$ cat src/rtl/csi2_packet_tx.sv
// csi2_packet_tx: 2-lane MIPI CSI-2 byte-level packet transmitter.
// One start sends FS, V_ACTIVE RAW8 test-pattern lines, then FE.
module csi2_packet_tx #(
  parameter int                    H_ACTIVE   = 640,
  parameter int                    V_ACTIVE   = 480,
  parameter int                    GAP        = 8,
  parameter logic [5:0]            DATA_TYPE  = 6'h2A,
  parameter logic [1:0]            VC         = 2'd0,
  parameter bit                    PAY_OVR_EN = 1'b0,
  parameter logic [8*H_ACTIVE-1:0] PAY_OVR    = '0
) (
  input  logic        clk,
  input  logic        reset,
  input  logic        start,
  output logic        busy,
  output logic        hs_valid,
  output logic [7:0]  lane0_byte,
  output logic [7:0]  lane1_byte,
  output logic [15:0] frame_no,
  output logic [15:0] line_cnt
);
  typedef enum logic [2:0] {
    S_IDLE, S_SYNC, S_HDR0, S_HDR1,
    S_PAY, S_CRC, S_GAP
  } state_t;

  typedef enum logic [1:0] {
    P_FS, P_LINE, P_FE
  } pkt_t;

  localparam logic [15:0] HA     = 16'(H_ACTIVE);
  localparam logic [15:0] VL     = 16'(V_ACTIVE - 1);
  localparam logic [15:0] GL     = 16'(GAP - 1);
  localparam logic [7:0]  SYNC_B = 8'hB8;

  state_t      state;
  pkt_t        pkt;
  logic [15:0] x;
  logic [15:0] gcnt;
  logic [15:0] crc;
  logic [5:0]  dt;
  logic [15:0] wc;
  logic [7:0]  di;
  logic [7:0]  ecc;
  logic [15:0] ovr_w;
  logic [7:0]  b0;
  logic [7:0]  b1;
  logic [15:0] crc_nxt;

  function automatic logic [7:0] ecc_of(
    input logic [23:0] d
  );
    logic [5:0] p;
    p[0] = d[0] ^ d[1] ^ d[2] ^ d[4] ^ d[5]
         ^ d[7] ^ d[10] ^ d[11] ^ d[13] ^ d[16]
         ^ d[20] ^ d[21] ^ d[22] ^ d[23];
    p[1] = d[0] ^ d[1] ^ d[3] ^ d[4] ^ d[6]
         ^ d[8] ^ d[10] ^ d[12] ^ d[14] ^ d[17]
         ^ d[20] ^ d[21] ^ d[22] ^ d[23];
    p[2] = d[0] ^ d[2] ^ d[3] ^ d[5] ^ d[6]
         ^ d[9] ^ d[11] ^ d[12] ^ d[15] ^ d[18]
         ^ d[20] ^ d[21] ^ d[22];
    p[3] = d[1] ^ d[2] ^ d[3] ^ d[7] ^ d[8]
         ^ d[9] ^ d[13] ^ d[14] ^ d[15] ^ d[19]
         ^ d[20] ^ d[21] ^ d[23];
    p[4] = d[4] ^ d[5] ^ d[6] ^ d[7] ^ d[8]
         ^ d[9] ^ d[16] ^ d[17] ^ d[18] ^ d[19]
         ^ d[20] ^ d[22] ^ d[23];
    p[5] = d[10] ^ d[11] ^ d[12] ^ d[13] ^ d[14]
         ^ d[15] ^ d[16] ^ d[17] ^ d[18] ^ d[19]
         ^ d[21] ^ d[22] ^ d[23];
    return {2'b00, p};
  endfunction

  // Reflected CRC-16 (0x8408), data LSB first.
  function automatic logic [15:0] crc_byte(
    input logic [15:0] c,
    input logic [7:0]  d
  );
    logic [15:0] r;
    logic [7:0]  dd;
    r  = c;
    dd = d;
    for (int i = 0; i < 8; i++) begin
      if (r[0] ^ dd[0])
        r = (r >> 1) ^ 16'h8408;
      else
        r = r >> 1;
      dd = dd >> 1;
    end
    return r;
  endfunction

  always_comb begin
    dt = DATA_TYPE;
    wc = HA;
    unique case (1'b1)
      pkt == P_FS: begin
        dt = 6'h00;
        wc = frame_no;
      end
      pkt == P_FE: begin
        dt = 6'h01;
        wc = frame_no;
      end
      default: ;
    endcase
    di  = {VC, dt};
    ecc = ecc_of({wc, di});
  end

  // x indexes the next byte pair to be emitted
  always_comb begin
    ovr_w = 16'(PAY_OVR >> {x, 3'b000});
    b0 = x[7:0] + line_cnt[7:0] + frame_no[7:0];
    b1 = b0 + 8'd1;
    if (PAY_OVR_EN) begin
      b0 = ovr_w[7:0];
      b1 = ovr_w[15:8];
    end
    crc_nxt = crc_byte(crc_byte(crc, b0), b1);
  end

  always_ff @(posedge clk or posedge reset) begin
    if (reset) begin
      state      <= S_IDLE;
      pkt        <= P_FS;
      x          <= '0;
      gcnt       <= '0;
      crc        <= 16'hFFFF;
      busy       <= 1'b0;
      hs_valid   <= 1'b0;
      lane0_byte <= '0;
      lane1_byte <= '0;
      frame_no   <= '0;
      line_cnt   <= '0;
    end else begin
      hs_valid   <= 1'b0;
      lane0_byte <= '0;
      lane1_byte <= '0;
      unique case (state)
        S_IDLE: begin
          if (start) begin
            frame_no   <= frame_no + 16'd1;
            line_cnt   <= '0;
            pkt        <= P_FS;
            busy       <= 1'b1;
            state      <= S_SYNC;
            hs_valid   <= 1'b1;
            lane0_byte <= SYNC_B;
            lane1_byte <= SYNC_B;
          end
        end
        S_SYNC: begin
          state      <= S_HDR0;
          x          <= '0;
          hs_valid   <= 1'b1;
          lane0_byte <= di;
          lane1_byte <= wc[7:0];
        end
        S_HDR0: begin
          state      <= S_HDR1;
          crc        <= 16'hFFFF;
          hs_valid   <= 1'b1;
          lane0_byte <= wc[15:8];
          lane1_byte <= ecc;
        end
        S_HDR1: begin
          if (pkt == P_LINE) begin
            state      <= S_PAY;
            x          <= x + 16'd2;
            crc        <= crc_nxt;
            hs_valid   <= 1'b1;
            lane0_byte <= b0;
            lane1_byte <= b1;
          end else begin
            state <= S_GAP;
            gcnt  <= '0;
          end
        end
        S_PAY: begin
          hs_valid <= 1'b1;
          if (x == HA) begin
            state      <= S_CRC;
            lane0_byte <= crc[7:0];
            lane1_byte <= crc[15:8];
          end else begin
            x          <= x + 16'd2;
            crc        <= crc_nxt;
            lane0_byte <= b0;
            lane1_byte <= b1;
          end
        end
        S_CRC: begin
          state <= S_GAP;
          gcnt  <= '0;
        end
        S_GAP: begin
          if (gcnt == GL) begin
            if (pkt == P_FE) begin
              state <= S_IDLE;
              busy  <= 1'b0;
            end else begin
              state      <= S_SYNC;
              hs_valid   <= 1'b1;
              lane0_byte <= SYNC_B;
              lane1_byte <= SYNC_B;
              if (pkt == P_FS) begin
                pkt      <= P_LINE;
                line_cnt <= '0;
              end else if (line_cnt == VL) begin
                pkt <= P_FE;
              end else begin
                line_cnt <= line_cnt + 16'd1;
              end
            end
          end else begin
            gcnt <= gcnt + 16'd1;
          end
        end
        default: state <= S_IDLE;
      endcase
    end
  end
endmodule

$ cat config.mk
export PLATFORM = ihp-sg13g2
export DESIGN_NAME = csi2_packet_tx
export DESIGN_NICKNAME = d
export VERILOG_FILES = /design/src/rtl/csi2_packet_tx.sv
export SDC_FILE = /design/constraint.sdc
export NUM_CORES = 1
export LEC_CHECK = 0
export ABC_AREA = 1
export BUFFER_PORTS_ARGS = -buffer_cell sg13g2_buf_4
export CAP_MARGIN = 5
export CORE_MARGIN = 25
export CORE_UTILIZATION = 55
export CTS_BUF_LIST = sg13g2_buf_8 sg13g2_buf_16
export DETAILED_ROUTE_END_ITERATION = 10
export PLACE_DENSITY = 0.89
export SLEW_MARGIN = 20
export SYNTH_ARGS = -nofsm -noshare
export SYNTH_HDL_FRONTEND = slang
export SYNTH_SLANG_ARGS = --single-unit
$ cat constraint.sdc
create_clock -name clk -period 2.35 [get_ports clk]
set_input_delay 0.47 -clock clk [delete_from_list [all_inputs] [get_ports clk]]
set_output_delay 0.47 -clock clk [all_outputs]
set_load 0.02 [all_outputs]
After elaboration in Yosys (flattened, before gate mapping)
Index checks and enable logic that the tools add are counted.
W data, S select, Z words.
Word-level totals
  memories: 0
  word-level logic and storage cells: 218
  ROM bits: 0
  latch bits: 0
  input port bits: 3
  output and inout bits: 50
  bits in registers: 103
  bits in writable memories: 0
Operators by class
  order comparisons: 0
  $add $sub $neg: 7
  div/mod/pow operators: 0
  bitwise operators: 99
  multiplexer cells: 63
  multipliers: 0
  reduce and logical (&&, ||, !) cells: 16
  shift operators: 0
  equal/unequal tests: 22
Operators with widths (number)
  $mux W16: 28
  $pmux W16 S3: 3
  $pmux W8 S6: 2
  $xor A1 B1 Y1: 83
  $mux W8: 7
  $add A16 B1 Y16 const B: 3
  $not A2 Y3: 16
  $pmux W16 S2: 1
  $pmux W3 S7: 1
  $ne A2 B2 Y1 const B: 9
  $add A16 B2 Y16 const B: 1
  $add A8 B8 Y8: 2
  $eq A16 B10 Y1 const B: 1
  $eq A16 B3 Y1 const B: 1
  $eq A16 B9 Y1 const B: 1
  $mux W2: 6
  $pmux W6 S2: 1
  $reduce_and A3 Y1: 4
  $reduce_and A5 Y1: 2
  $eq A3 B3 Y1 const B: 3
  $mux W3: 3
  $reduce_bool A3 Y1: 3
  $add A8 B1 Y8 const B: 1
  $mux W1: 8
  15 further kinds: 17

Longest topological paths before layout
Gate-level depths: netlist (run 1).
  depth after elaboration: 36
  gate-level depth with buffers: 26
  mapped depth without buffers: 25

Worst setup path after synthesis (run 1)
No wires, ideal clock.
  path kind: flip-flop to flip-flop
  start: register frame_no[1]
  end: register crc[2]
  required time: 2228 ps
  library setup time: 122 ps
  arrival: 1981 ps
  path slack: 248 ps
  stages on the path, launching flop included: 20
  path buffers: 1
  cell sequence: dfrbpq_1 -> buf_16 -> inv_8 -> nand2_2 -> nand2_1 -> nand2_2 -> nand3_1 -> o21ai_1 -> nand2_2 -> nand2_2 -> nand2_2 -> nand2_2 -> nand2_2 -> nand2_2 -> xnor2_1 -> xnor2_1 -> xnor2_1 -> xnor2_1 -> xnor2_1 -> o21ai_1
On the way
  cells in the longest elaborated chain, start to end: 21
  elaborated cells on any way between the ends: 28
RTL lines
  start, declared: line 19  | output logic [15:0] frame_no,
  start signal, assigned: line 144  | frame_no <= frame_no + 16'd1;
  $add A8 B8 Y8 *: line 115  | b0 = x[7:0] + line_cnt[7:0] + frame_no[7:0];
  $xor A1 B1 Y1: line 85  | if (r[0] ^ dd[0])
  $mux W16 (4 in series): line 85
  $xor A1 B1 Y1: line 85
  $mux W16 (4 in series): line 85
  $xor A1 B1 Y1: line 85
  $mux W16 (4 in series): line 85
  $xor A1 B1 Y1: line 85
  $mux W16 * (2 in series): line 85
  $mux W16 (on tied branches): line 183, 169
  $pmux W16 S3 *: line 141  | unique case (state)
  end signal, assigned: line 172  | crc <= crc_nxt;
  end signal, assigned: line 189  | crc <= crc_nxt;
  end, declared: line 40  | logic [15:0] crc;
Every way passes the cells marked *; elsewhere a longest branch is shown, timed or not. The select of a mux whose other input is x is not followed.
A chain may end at the register's enable or synchronous reset.

Final worst setup path (run 1)
  start: register frame_no[3]
  end: register crc[10]
On the way
  cells in the longest elaborated chain, start to end: 20
  elaborated cells on any way between the ends: 27
RTL lines (line)
  $add A8 B8 Y8 *: 115
  $xor A1 B1 Y1: 85
  $mux W16 (4 in series): 85
  $xor A1 B1 Y1: 85
  $mux W16 (4 in series): 85
  $xor A1 B1 Y1: 85
  $mux W16 (4 in series): 85
  $xor A1 B1 Y1: 85
  $mux W16 *: 85
  $mux W16 (on tied branches): 183, 169
  $pmux W16 S3 *: 141
Marks and branches as above.

==> impl_metrics.toml, run 1 <==
[clocking]
cts_buffer_depth = 2
hold_buffers = 0
cts_tree = "done"
clock_latency_ns = 0.30
cts.sink_count = 102
cts-root-buf = "buf_8"
clkSlewWorstSetupHoldPaths_ns = 0.03
cts_max_level = 4
cts_buffers = 17

[synthesis]
ys.flop_type = "dfrbpq_1"
ys_types = 31
yosysWarnings = 1
ys_seq_area_share_pct = 43.2
syn-instance-count = 830
synth.net_count = 833
netlist_area_um2 = 11600
synth_area_per_cell_um2 = 13.9
synth-seq-cells = 102

[grt]
use_metal3_pct = 13.4
overflow = 0
first_global_vias = 5808
grt_max_degree = 17
use_metal2_pct = 20.3
antenna_found_initial = 0
grt_pass1_wl_um = 37500
gr-usage-metal4_pct = 0.319
track_usage_pct = 8.32
grt_most_used_layer = "Metal2"

[setup_path]
reg2regPathDepth = 21
worst_path_max_delay_cell = "dfrbpq_1"
reg2reg_setup_slack_ns = 0.19
r2r-end = "crc[10]"
cp_common_cell = "nand2_2"
crit_path_max_fanout = 7
path_cells = "xnor2_1 > xnor2_1 > xnor2_1 > nand2_2 > nand2_2 > or2_2 > nand2_2 > inv_1 > nand2_1 > nor2_1 > inv_1 > nor2_1 > inv_1 > nand2_2 > nand3_1 > nand2_1 > nand2_1 > nand2_2 > nand2b_1 > nand3_1 > nand2_1"
start_kind = "flip-flop"
rr_startpoint = "frame_no[3]"
cp_data_required_time_ns = 2.53
critPathMaxStageDelay_ns = 0.27
end_kind = "flip-flop"
path_class = "reg -> reg"
cp.arrival_ns = 2.35

[sta]
drv_fanout = 1
min_period_ns = 2.16
tightest_slew_ns = 0.429
worst_slew_margin_rel_pct = 82.9
drv_slew = 0
fin_crit_sh_pct = 92.1
max_freq_mhz = 462
setup-tns-final_ns = 0
hold_viol = 0
rsz0062_at_grt = "no"
clock_skew_ns = 0.00631
setup_viol = 0

[pwr]
p_per_area_nw_per_um2 = 463
p_leak_nw = 526
ir_drop_mv = 9.78
p_total_w = 0.00614

[drt]
drt_first_pass_iters = 5
routed_via_density = 6.30
vias = 5921
route.detailed.drc = 0
routed_wl_um = 23300
antenna_left = 0
drtIter0Drc = 406
wl_per_cell_um = 24.8

[final_layout]
drive_above_1_share_pct = 10.2
layout.nets = 935
final_cell_mix = "127 x inv_1, 117 x nand2_1, 99 x dfrbpq_1, 83 x nor2_1, 77 x xnor2_1"
fillers = 976
area_delta_synth_final_pct = 14.6
utilization_pct = 65.7
layout_commonest_cell = "inv_1"
diodes = 0

[placement]
portBuffers = 52
gp_congestion = 0.531
dpl.hpwl_um = 18600

[worst_hold_path]
min_delay_path_depth = 2
hold_class = "reg -> reg"
hold_start = "crc[8]"
hold_end = "crc[8]"

[outcome]
violations = "fanout limit"
outcome = "finished, violations left"

[floorplanning]
rows = 37
taps = 0
ios = 53
coreArea_um2 = 20200
die_y_um = 195
die_width_um = 195
start_util_pct = 57.3
die_area_um2 = 38100

[run]
max-cap-violations = 0
[registers in the layout, summed over array words and instances (netlist names)]
signal,cells
lane0_byte,8
pkt,2
crc,16
frame_no,16
x,15
gcnt,16
line_cnt,16
busy,1
lane1_byte,8
state,3
hs_valid,1
[cell usage after synthesis (19+ instances only)]
library cell	n	area share (%)
nand2_1	124	7.8
xnor2_1	77	9.7
o21ai_1	64	5.0
nor2_1	83	5.2
xor2_1	22	2.8
a22oi_1	19	1.8
nand3_1	46	3.6
a21oi_1	34	2.7
inv_1	118	5.5
nor3_1	38	3.0
dfrbpq_1	102	43
nand4_1	21	2.0
[how the worst max path moves through the flow]
stage                 from  depth (start not counted)  endpoint
2_1_floorplan  frame_no[1]                         19    crc[2]
3_3_place_gp   frame_no[1]                         21    crc[3]
3_5_place_dp   frame_no[1]                         21    crc[3]
4_1_cts        line_cnt[1]                         23    crc[3]
5_1_grt        line_cnt[1]                         24   crc[10]
6_report       frame_no[3]                         21   crc[10]
[what timing repair did]
item,4_1_cts,5_1_grt
setup buffers,0,5
gates resized for setup,0,11
endpoints found under the setup margin,0,9
[kinds of logic after synthesis]
| group | after synthesis | share of synthesized area [%] |
|---|---|---|
| flops | 102 | 43.2 |
| compound gates | 122 | 10.1 |
| xor+xnor | 99 | 12.4 |
| simple gates | 362 | 25.9 |
| buf+inv | 145 | 8.48 |
[report_power, final]
group	internal [W]	switching [W]	total, W
sequential	0.00268	0.0000624	0.00274
combinational	0.000759	0.00109	0.00185
clock	0.00103	0.000518	0.00155
total	0.00447	0.00167	0.00614
[metal layers]
| metal | routed length (um) | share of wire, % |
|---|---|---|
| Metal2 | 11000 | 47 |
| Metal3 | 10700 | 46 |
| Metal4 | 1570 | 6.7 |
| Metal5 | 0 | 0 |
[critical path, delay by kind of cell (launching register included)]
family	cells	cell delay, ns
simple gates	15	1.15
flops	1	0.27
buf+inv	3	0.17
xor+xnor	3	0.43
[through the flow]
stage	cells	area (um^2)	hold WS (ns)	setup WS, ns
floorplan	830	11600	0.268	0.248
global placement	908	12400	0.279	0.268
detailed placement	908	12400	0.283	0.0553
CTS	935	13200	0.292	0.0402
global route	940	13300	0.313	0.00366
finish	940	13300	0.293	0.186
[cell type report]
type,count,area (um^2),area share (%)
flip-flops and latches,102,5000,37.7
clock inverters,10,54.4,0.410
repair buffers,107,1160,8.71
multi-input cells,583,5620,42.4
inverters,121,680,5.13
clock buffers,17,749,5.65
(Power assumes the default switching activity.)
==> run 2: changes to the inputs <==
Settings changed: MAX_ROUTING_LAYER set to Metal4.
==> run 2 against run 1 <==
Critical path type unchanged. Via count grew 0.49%. Routed wire length grew 0.20%. Register-to-register slack is essentially flat. Sequential cell count is the same. Setup slack lost 0.0036 ns. Die area is the same. Count of clock-buffer cells in the layout is the same. Sequential power is essentially flat. Combinational power is essentially flat. The run still ends with fanout limit unresolved. Power is essentially flat.
==> impl_metrics.toml, run 2 (same netlist as run 1, synthesis figures left out) <==
[clocking]
hold_buffers = 0
cts-root-buf = "buf_8"
clkSlewWorstSetupHoldPaths_ns = 0.03
clock_latency_ns = 0.30
cts.sink_count = 102
cts_max_level = 4
cts_buffers = 17
cts_buffer_depth = 2
cts_tree = "done"

[pwr]
pwr-share-clk_pct = 25.2
ir_drop_mv = 9.75
combPwrFrac_pct = 30.2
p_leak_nw = 526
internal_power_w = 0.00447
p_seq_share_pct = 44.6
p_per_area_nw_per_um2 = 463
power_switching_share_pct = 27.3
p_total_w = 0.00614
p_sw_w = 0.00167

[setup_path]
cp_top_family = "simple AND/OR/NAND/NOR gates"
r2r-end = "crc[3]"
start_kind = "flip-flop"
path_class = "reg -> reg"
end_kind = "flip-flop"
cp.arrival_ns = 2.35
worst_path_max_delay_cell = "dfrbpq_2"
cp_data_required_time_ns = 2.53
reg2regPathDepth = 25
crit_path_max_fanout = 7
reg2reg_setup_slack_ns = 0.18
critPathMaxStageDelay_ns = 0.24
rr_startpoint = "line_cnt[1]"
crit_buf_inv = 4

[final_layout]
drive_above_1_share_pct = 10.2
final_cell_mix = "127 x inv_1, 117 x nand2_1, 99 x dfrbpq_1, 83 x nor2_1, 77 x xnor2_1"
utilization_pct = 65.7
fillers = 976
area_delta_synth_final_pct = 14.6
layout_commonest_cell = "inv_1"
diodes = 0
layout.nets = 935

[worst_hold_path]
hold_end = "crc[8]"
min_delay_path_depth = 2
hold_start = "crc[8]"
hold_class = "reg -> reg"

[sta]
max_freq_mhz = 461
clock_skew_ns = 0.00773
setup_viol = 0
setup_slack_ns = 0.183
hold_viol = 0
setup-tns-final_ns = 0
tightest_slew_ns = 0.409
drv_slew = 0
rsz0062_at_grt = "no"
worst_slew_margin_rel_pct = 83.7
min_period_ns = 2.17
drv_fanout = 1
fin_crit_sh_pct = 92.2

[floorplanning]
taps = 0
coreArea_um2 = 20200
die_width_um = 195
ios = 53
rows = 37
die_y_um = 195
die_area_um2 = 38100
start_util_pct = 57.3

[placement]
dpl.hpwl_um = 18600
gp_congestion = 0.658
portBuffers = 52
pre_cts_ws_ns = 0.0553

[grt]
overflow = 0
track_usage_pct = 11.5
first_global_vias = 5833
grt_pass1_wl_um = 37700
antenna_found_initial = 0
grt_max_degree = 17

[drt]
route.detailed.drc = 0
antenna_left = 0
dr_wl_metal3_um = 10700
routed_wl_um = 23300
routed_via_density = 6.33
dr_wl_metal4_um = 1600
drt_first_pass_iters = 5
vias = 5950
wl_per_cell_um = 24.8
drtIter0Drc = 474
drt-metal2-wl_um = 11100

[outcome]
violations = "fanout limit"
outcome = "finished, violations left"

[run]
max-cap-violations = 0
-- run 2: cell counts in the layout (fill, tap and decap cells not counted) --
No cell type changed its count.
-- run 2: worst max-delay path by stage --
stage | cells past startpoint | end | start | slack [ns]
2_1_floorplan | 19 | crc[2] | frame_no[1] | 0.25
3_3_place_gp | 21 | crc[3] | frame_no[1] | 0.27
3_5_place_dp | 21 | crc[3] | frame_no[1] | 0.06
4_1_cts | 23 | crc[3] | line_cnt[1] | 0.04
5_1_grt | 24 | crc[10] | line_cnt[1] | 0.004
6_report | 25 | crc[3] | line_cnt[1] | 0.18
-- run 2: final cells by class --
cell class / count / area (um^2) / area share, %
Sequential cell: 102 / 5000 / 37.7
Clock inverter: 10 / 54.4 / 0.410
Inverter: 121 / 680 / 5.13
Multi-Input combinational cell: 583 / 5620 / 42.4
Clock buffer: 17 / 749 / 5.65
Timing Repair Buffer: 107 / 1160 / 8.71
-- run 2: repair_timing --
| action | in CTS | in global routing |
|---|---|---|
| setup buffers | 0 | 5 |
| setup endpoints to repair | 0 | 9 |
| gates resized for setup | 0 | 11 |
-- run 2: worst reg2reg max path: stages, from the launching register on --
cell      delay (ns)
dfrbpq_2        0.24
inv_1           0.07
nand2_2         0.04
nand2_1         0.06
nand2_2         0.04
nand3_1         0.10
o21ai_1         0.16
nand2_2         0.10
nand2_2         0.05
or2_2           0.09
nand2_2         0.07
inv_1           0.05
nand2_1         0.09
nor2_1          0.08
inv_1           0.06
nor2_1          0.11
inv_1           0.06
nand2_2         0.06
nand2_1         0.08
nand2_1         0.05
nand2_1         0.06
nand2_1         0.08
nand2_2         0.08
nand2b_1        0.05
nand3_1         0.08
nand2_1         0.04
-- run 2: power by group through the flow --
| stage | registers [W] | logic, W | clock network, W |
|---|---|---|---|
| after global routing | 0.00275 | 0.00203 | 0.00164 |
| after CTS | 0.00274 | 0.00178 | 0.00157 |
| final | 0.00274 | 0.00186 | 0.00155 |
| after global placement | 0.00276 | 0.00166 | 0 |
| after floorplan | 0.00275 | 0.00132 | 0 |
| after detailed placement | 0.00276 | 0.00175 | 0 |
-- run 2: metal layers --
metal	vias up	share of wire, %	global-route usage, %
Metal5	-	0	-
Metal4	0	6.8	0.331
Metal2	2695	47	20.3
Metal3	268	46	13.4
Metal1	2987	-	-
-- run 2: metrics by stage --
stage	hold slack (ns)	cell area, um^2	instances
after floorplan	0.268	11600	830
after global placement	0.279	12400	908
after detailed placement	0.283	12400	908
after CTS	0.292	13200	935
after global routing	0.313	13300	940
final	0.293	13300	940
==> run 3: changes to the inputs <==
Settings changed: ABC_AREA 1 to not set, PLACE_DENSITY 0.89 to 0.88.
==> run 3 against run 2 <==
The run still ends with fanout limit unresolved. Critical endpoint is now crc[2]. Count of clock-buffer cells in the layout unchanged. Sequential cell count unchanged. Setup slack got worse by 0.088 ns. Fmax decreased by 3.9%. Highest routed layer unchanged. Final cell count decreased by 1.9%. Via count increased by 2.5%. Global-route usage decreased by 0.30 points. Sequential share of layout area decreased by 2.2 points.
==> impl_metrics.toml, run 3 <==
[sta]
setup_viol = 0
hold_viol = 0
tightest_slew_ns = 0.567
worst_slew_margin_rel_pct = 77.4
min_period_ns = 2.25
drv_slew = 0
drv_fanout = 1
max_freq_mhz = 443
fin_crit_sh_pct = 96.0
holdWs_ns = 0.306
setup_slack_ns = 0.0951
rsz0062_at_grt = "yes"
clock_skew_ns = 0.0122

[clocking]
cts_buffer_depth = 2
hold_buffers = 0
cts-root-buf = "buf_8"
clock_latency_ns = 0.31
cts_max_level = 4
cts_tree = "done"
clkSlewWorstSetupHoldPaths_ns = 0.03
cts.sink_count = 102
cts_buffers = 17

[pwr]
pwr-share-clk_pct = 17.1
p_sw_w = 0.00331
internal_power_w = 0.00580
p_seq_share_pct = 33.0
ir_drop_mv = 17.8
p_leak_nw = 610
p_per_area_nw_per_um2 = 648
combPwrFrac_pct = 50.0
power_switching_share_pct = 36.4
p_total_w = 0.00911

[final_layout]
layout_commonest_cell = "xnor2_1"
final_cell_mix = "121 x xnor2_1, 102 x dfrbpq_1, 94 x o21ai_1, 68 x nand2_1"
area_delta_synth_final_pct = 9.97
diodes = 0
finish.instance_area_um2 = 14100
utilization_pct = 62.9
layout.nets = 917
drive_above_1_share_pct = 9.44

[synthesis]
ys_types = 35
ys.flop_type = "dfrbpq_1"
syn-instance-count = 856
netlist_area_um2 = 12800
synth_top_area_share_pct = 39.1
synth.most_common_cell = "xnor2_1"
yosysWarnings = 1
synth-simple-area-share_pct = 20.5
synth_compound_area_share_pct = 13.4
synth-seq-cells = 102
synth_area_per_cell_um2 = 14.9
synth_area_leaders = "dfrbpq_1 39%, xnor2_1 14%, o21ai_1 6.7%"
synthTopCellsByCount = "121 x xnor2_1, 102 x dfrbpq_1, 94 x o21ai_1, 68 x nand2_1, 65 x nor2_1"
synth.net_count = 859
synth_xor_area_share_pct = 17.4
ys_seq_area_share_pct = 39.1
yosysTopAreaCell = "dfrbpq_1"
synth_comb_area_leader = "simple AND/OR/NAND/NOR gates"
synthMuxAreaShare_pct = 1.79

[outcome]
outcome = "finished, violations left"
violations = "fanout limit"

[placement]
placed_cell_area_um2 = 13200
portBuffers = 52
gp_congestion = 0.650
pre_cts_ws_ns = 0.148
dpl.hpwl_um = 19300

[floorplanning]
die_width_um = 202
die_area_um2 = 41000
die_y_um = 202
taps = 0
coreArea_um2 = 22400
start_util_pct = 57.2
rows = 39
ios = 53

[setup_path]
path_cells = "xnor2_1 > xnor2_1 > o21ai_1 > xor2_1 > buf_8 > mux2_1 > or3_1 > mux2_2 > a22oi_1 > o21ai_1 > a21o_1 > a22oi_1"
cp_top_family = "compound AO/OA/AOI/OAI gates"
reg2reg_setup_slack_ns = 0.1
critPathMaxStageDelay_ns = 0.27
end_kind = "flip-flop"
worst_path_max_delay_cell = "dfrbpq_1"
start_kind = "flip-flop"
cp_data_required_time_ns = 2.52
crit_buf_inv = 1
cp.arrival_ns = 2.43
path_class = "reg -> reg"
crit_path_max_fanout = 8

[drt]
routed_wl_um = 25000
routed_via_density = 6.62
antenna_left = 0
drt_first_pass_iters = 5
vias = 6100
route.detailed.drc = 0
drtIter0Drc = 487
wl_per_cell_um = 27.1

[grt]
grt_max_degree = 17
first_global_vias = 5810
overflow = 0
track_usage_pct = 11.2
grt_pass1_wl_um = 39100
antenna_found_initial = 0

[worst_hold_path]
hold_class = "reg -> reg"

[run]
max-cap-violations = 0
[run 3: area by class of cell]
| cell class | count | area [um^2] |
|---|---|---|
| repair buffers | 121 | 1280 |
| inverters | 35 | 192 |
| clock buffers | 17 | 749 |
| multi-input cells | 637 | 6780 |
| clock inverters | 10 | 54.4 |
| fillers | 1128 | 8310 |
| flip-flops and latches | 102 | 5000 |
[run 3: path summary, 6_finish.rpt]
check,depth (start not counted),end,startpoint
min in group asynchronous,2,x[11],reset
worst min register to register,1,gcnt[15],gcnt[15]
max in group asynchronous,5,gcnt[9],reset
worst max-delay path,12,crc[2],line_cnt[2]
worst min-delay path,1,gcnt[15],gcnt[15]
worst max register to register,12,crc[2],line_cnt[2]
[run 3: kinds of logic after synthesis]
kind of cell | after synthesis
buffers and inverters | 117
AND/OR/NAND/NOR | 301
flip-flops | 102
AO/OA/AOI/OAI | 171
multiplexers | 12
XOR/XNOR | 153
[run 3: through the flow]
| step | std cells | TNS, ns |
|---|---|---|
| 2_1_floorplan | 856 | 0 |
| 3_3_place_gp | 892 | 0 |
| 3_5_place_dp | 892 | 0 |
| 4_1_cts | 919 | 0 |
| 5_1_grt | 922 | -0.0994 |
| 6_report | 922 | 0 |
[run 3: what timing repair did]
| item | 4_1_cts | 5_1_grt |
|---|---|---|
| gates resized for setup | 0 | 0 |
| setup endpoints to repair | 0 | 7 |
| setup buffers | 0 | 3 |
[run 3: power by group through the flow]
stage / sequential, W / combinational [W] / clock, W
after floorplan: 0.00298 / 0.00352 / 0
after detailed placement: 0.00302 / 0.00438 / 0
after global placement: 0.00301 / 0.00425 / 0
after global routing: 0.00304 / 0.00492 / 0.00164
final: 0.00300 / 0.00455 / 0.00156
after CTS: 0.00300 / 0.00441 / 0.00157
[run 3: routing by layer]
metal / routed length [um] / vias to the layer above / global-route usage [%] / part of all wire, %
Metal1: - / 3050 / - / -
Metal2: 12600 / 2787 / 21.0 / 51
Metal3: 10700 / 263 / 12.1 / 43
Metal4: 1680 / 0 / 0.370 / 6.7
Metal5: 0 / - / - / 0
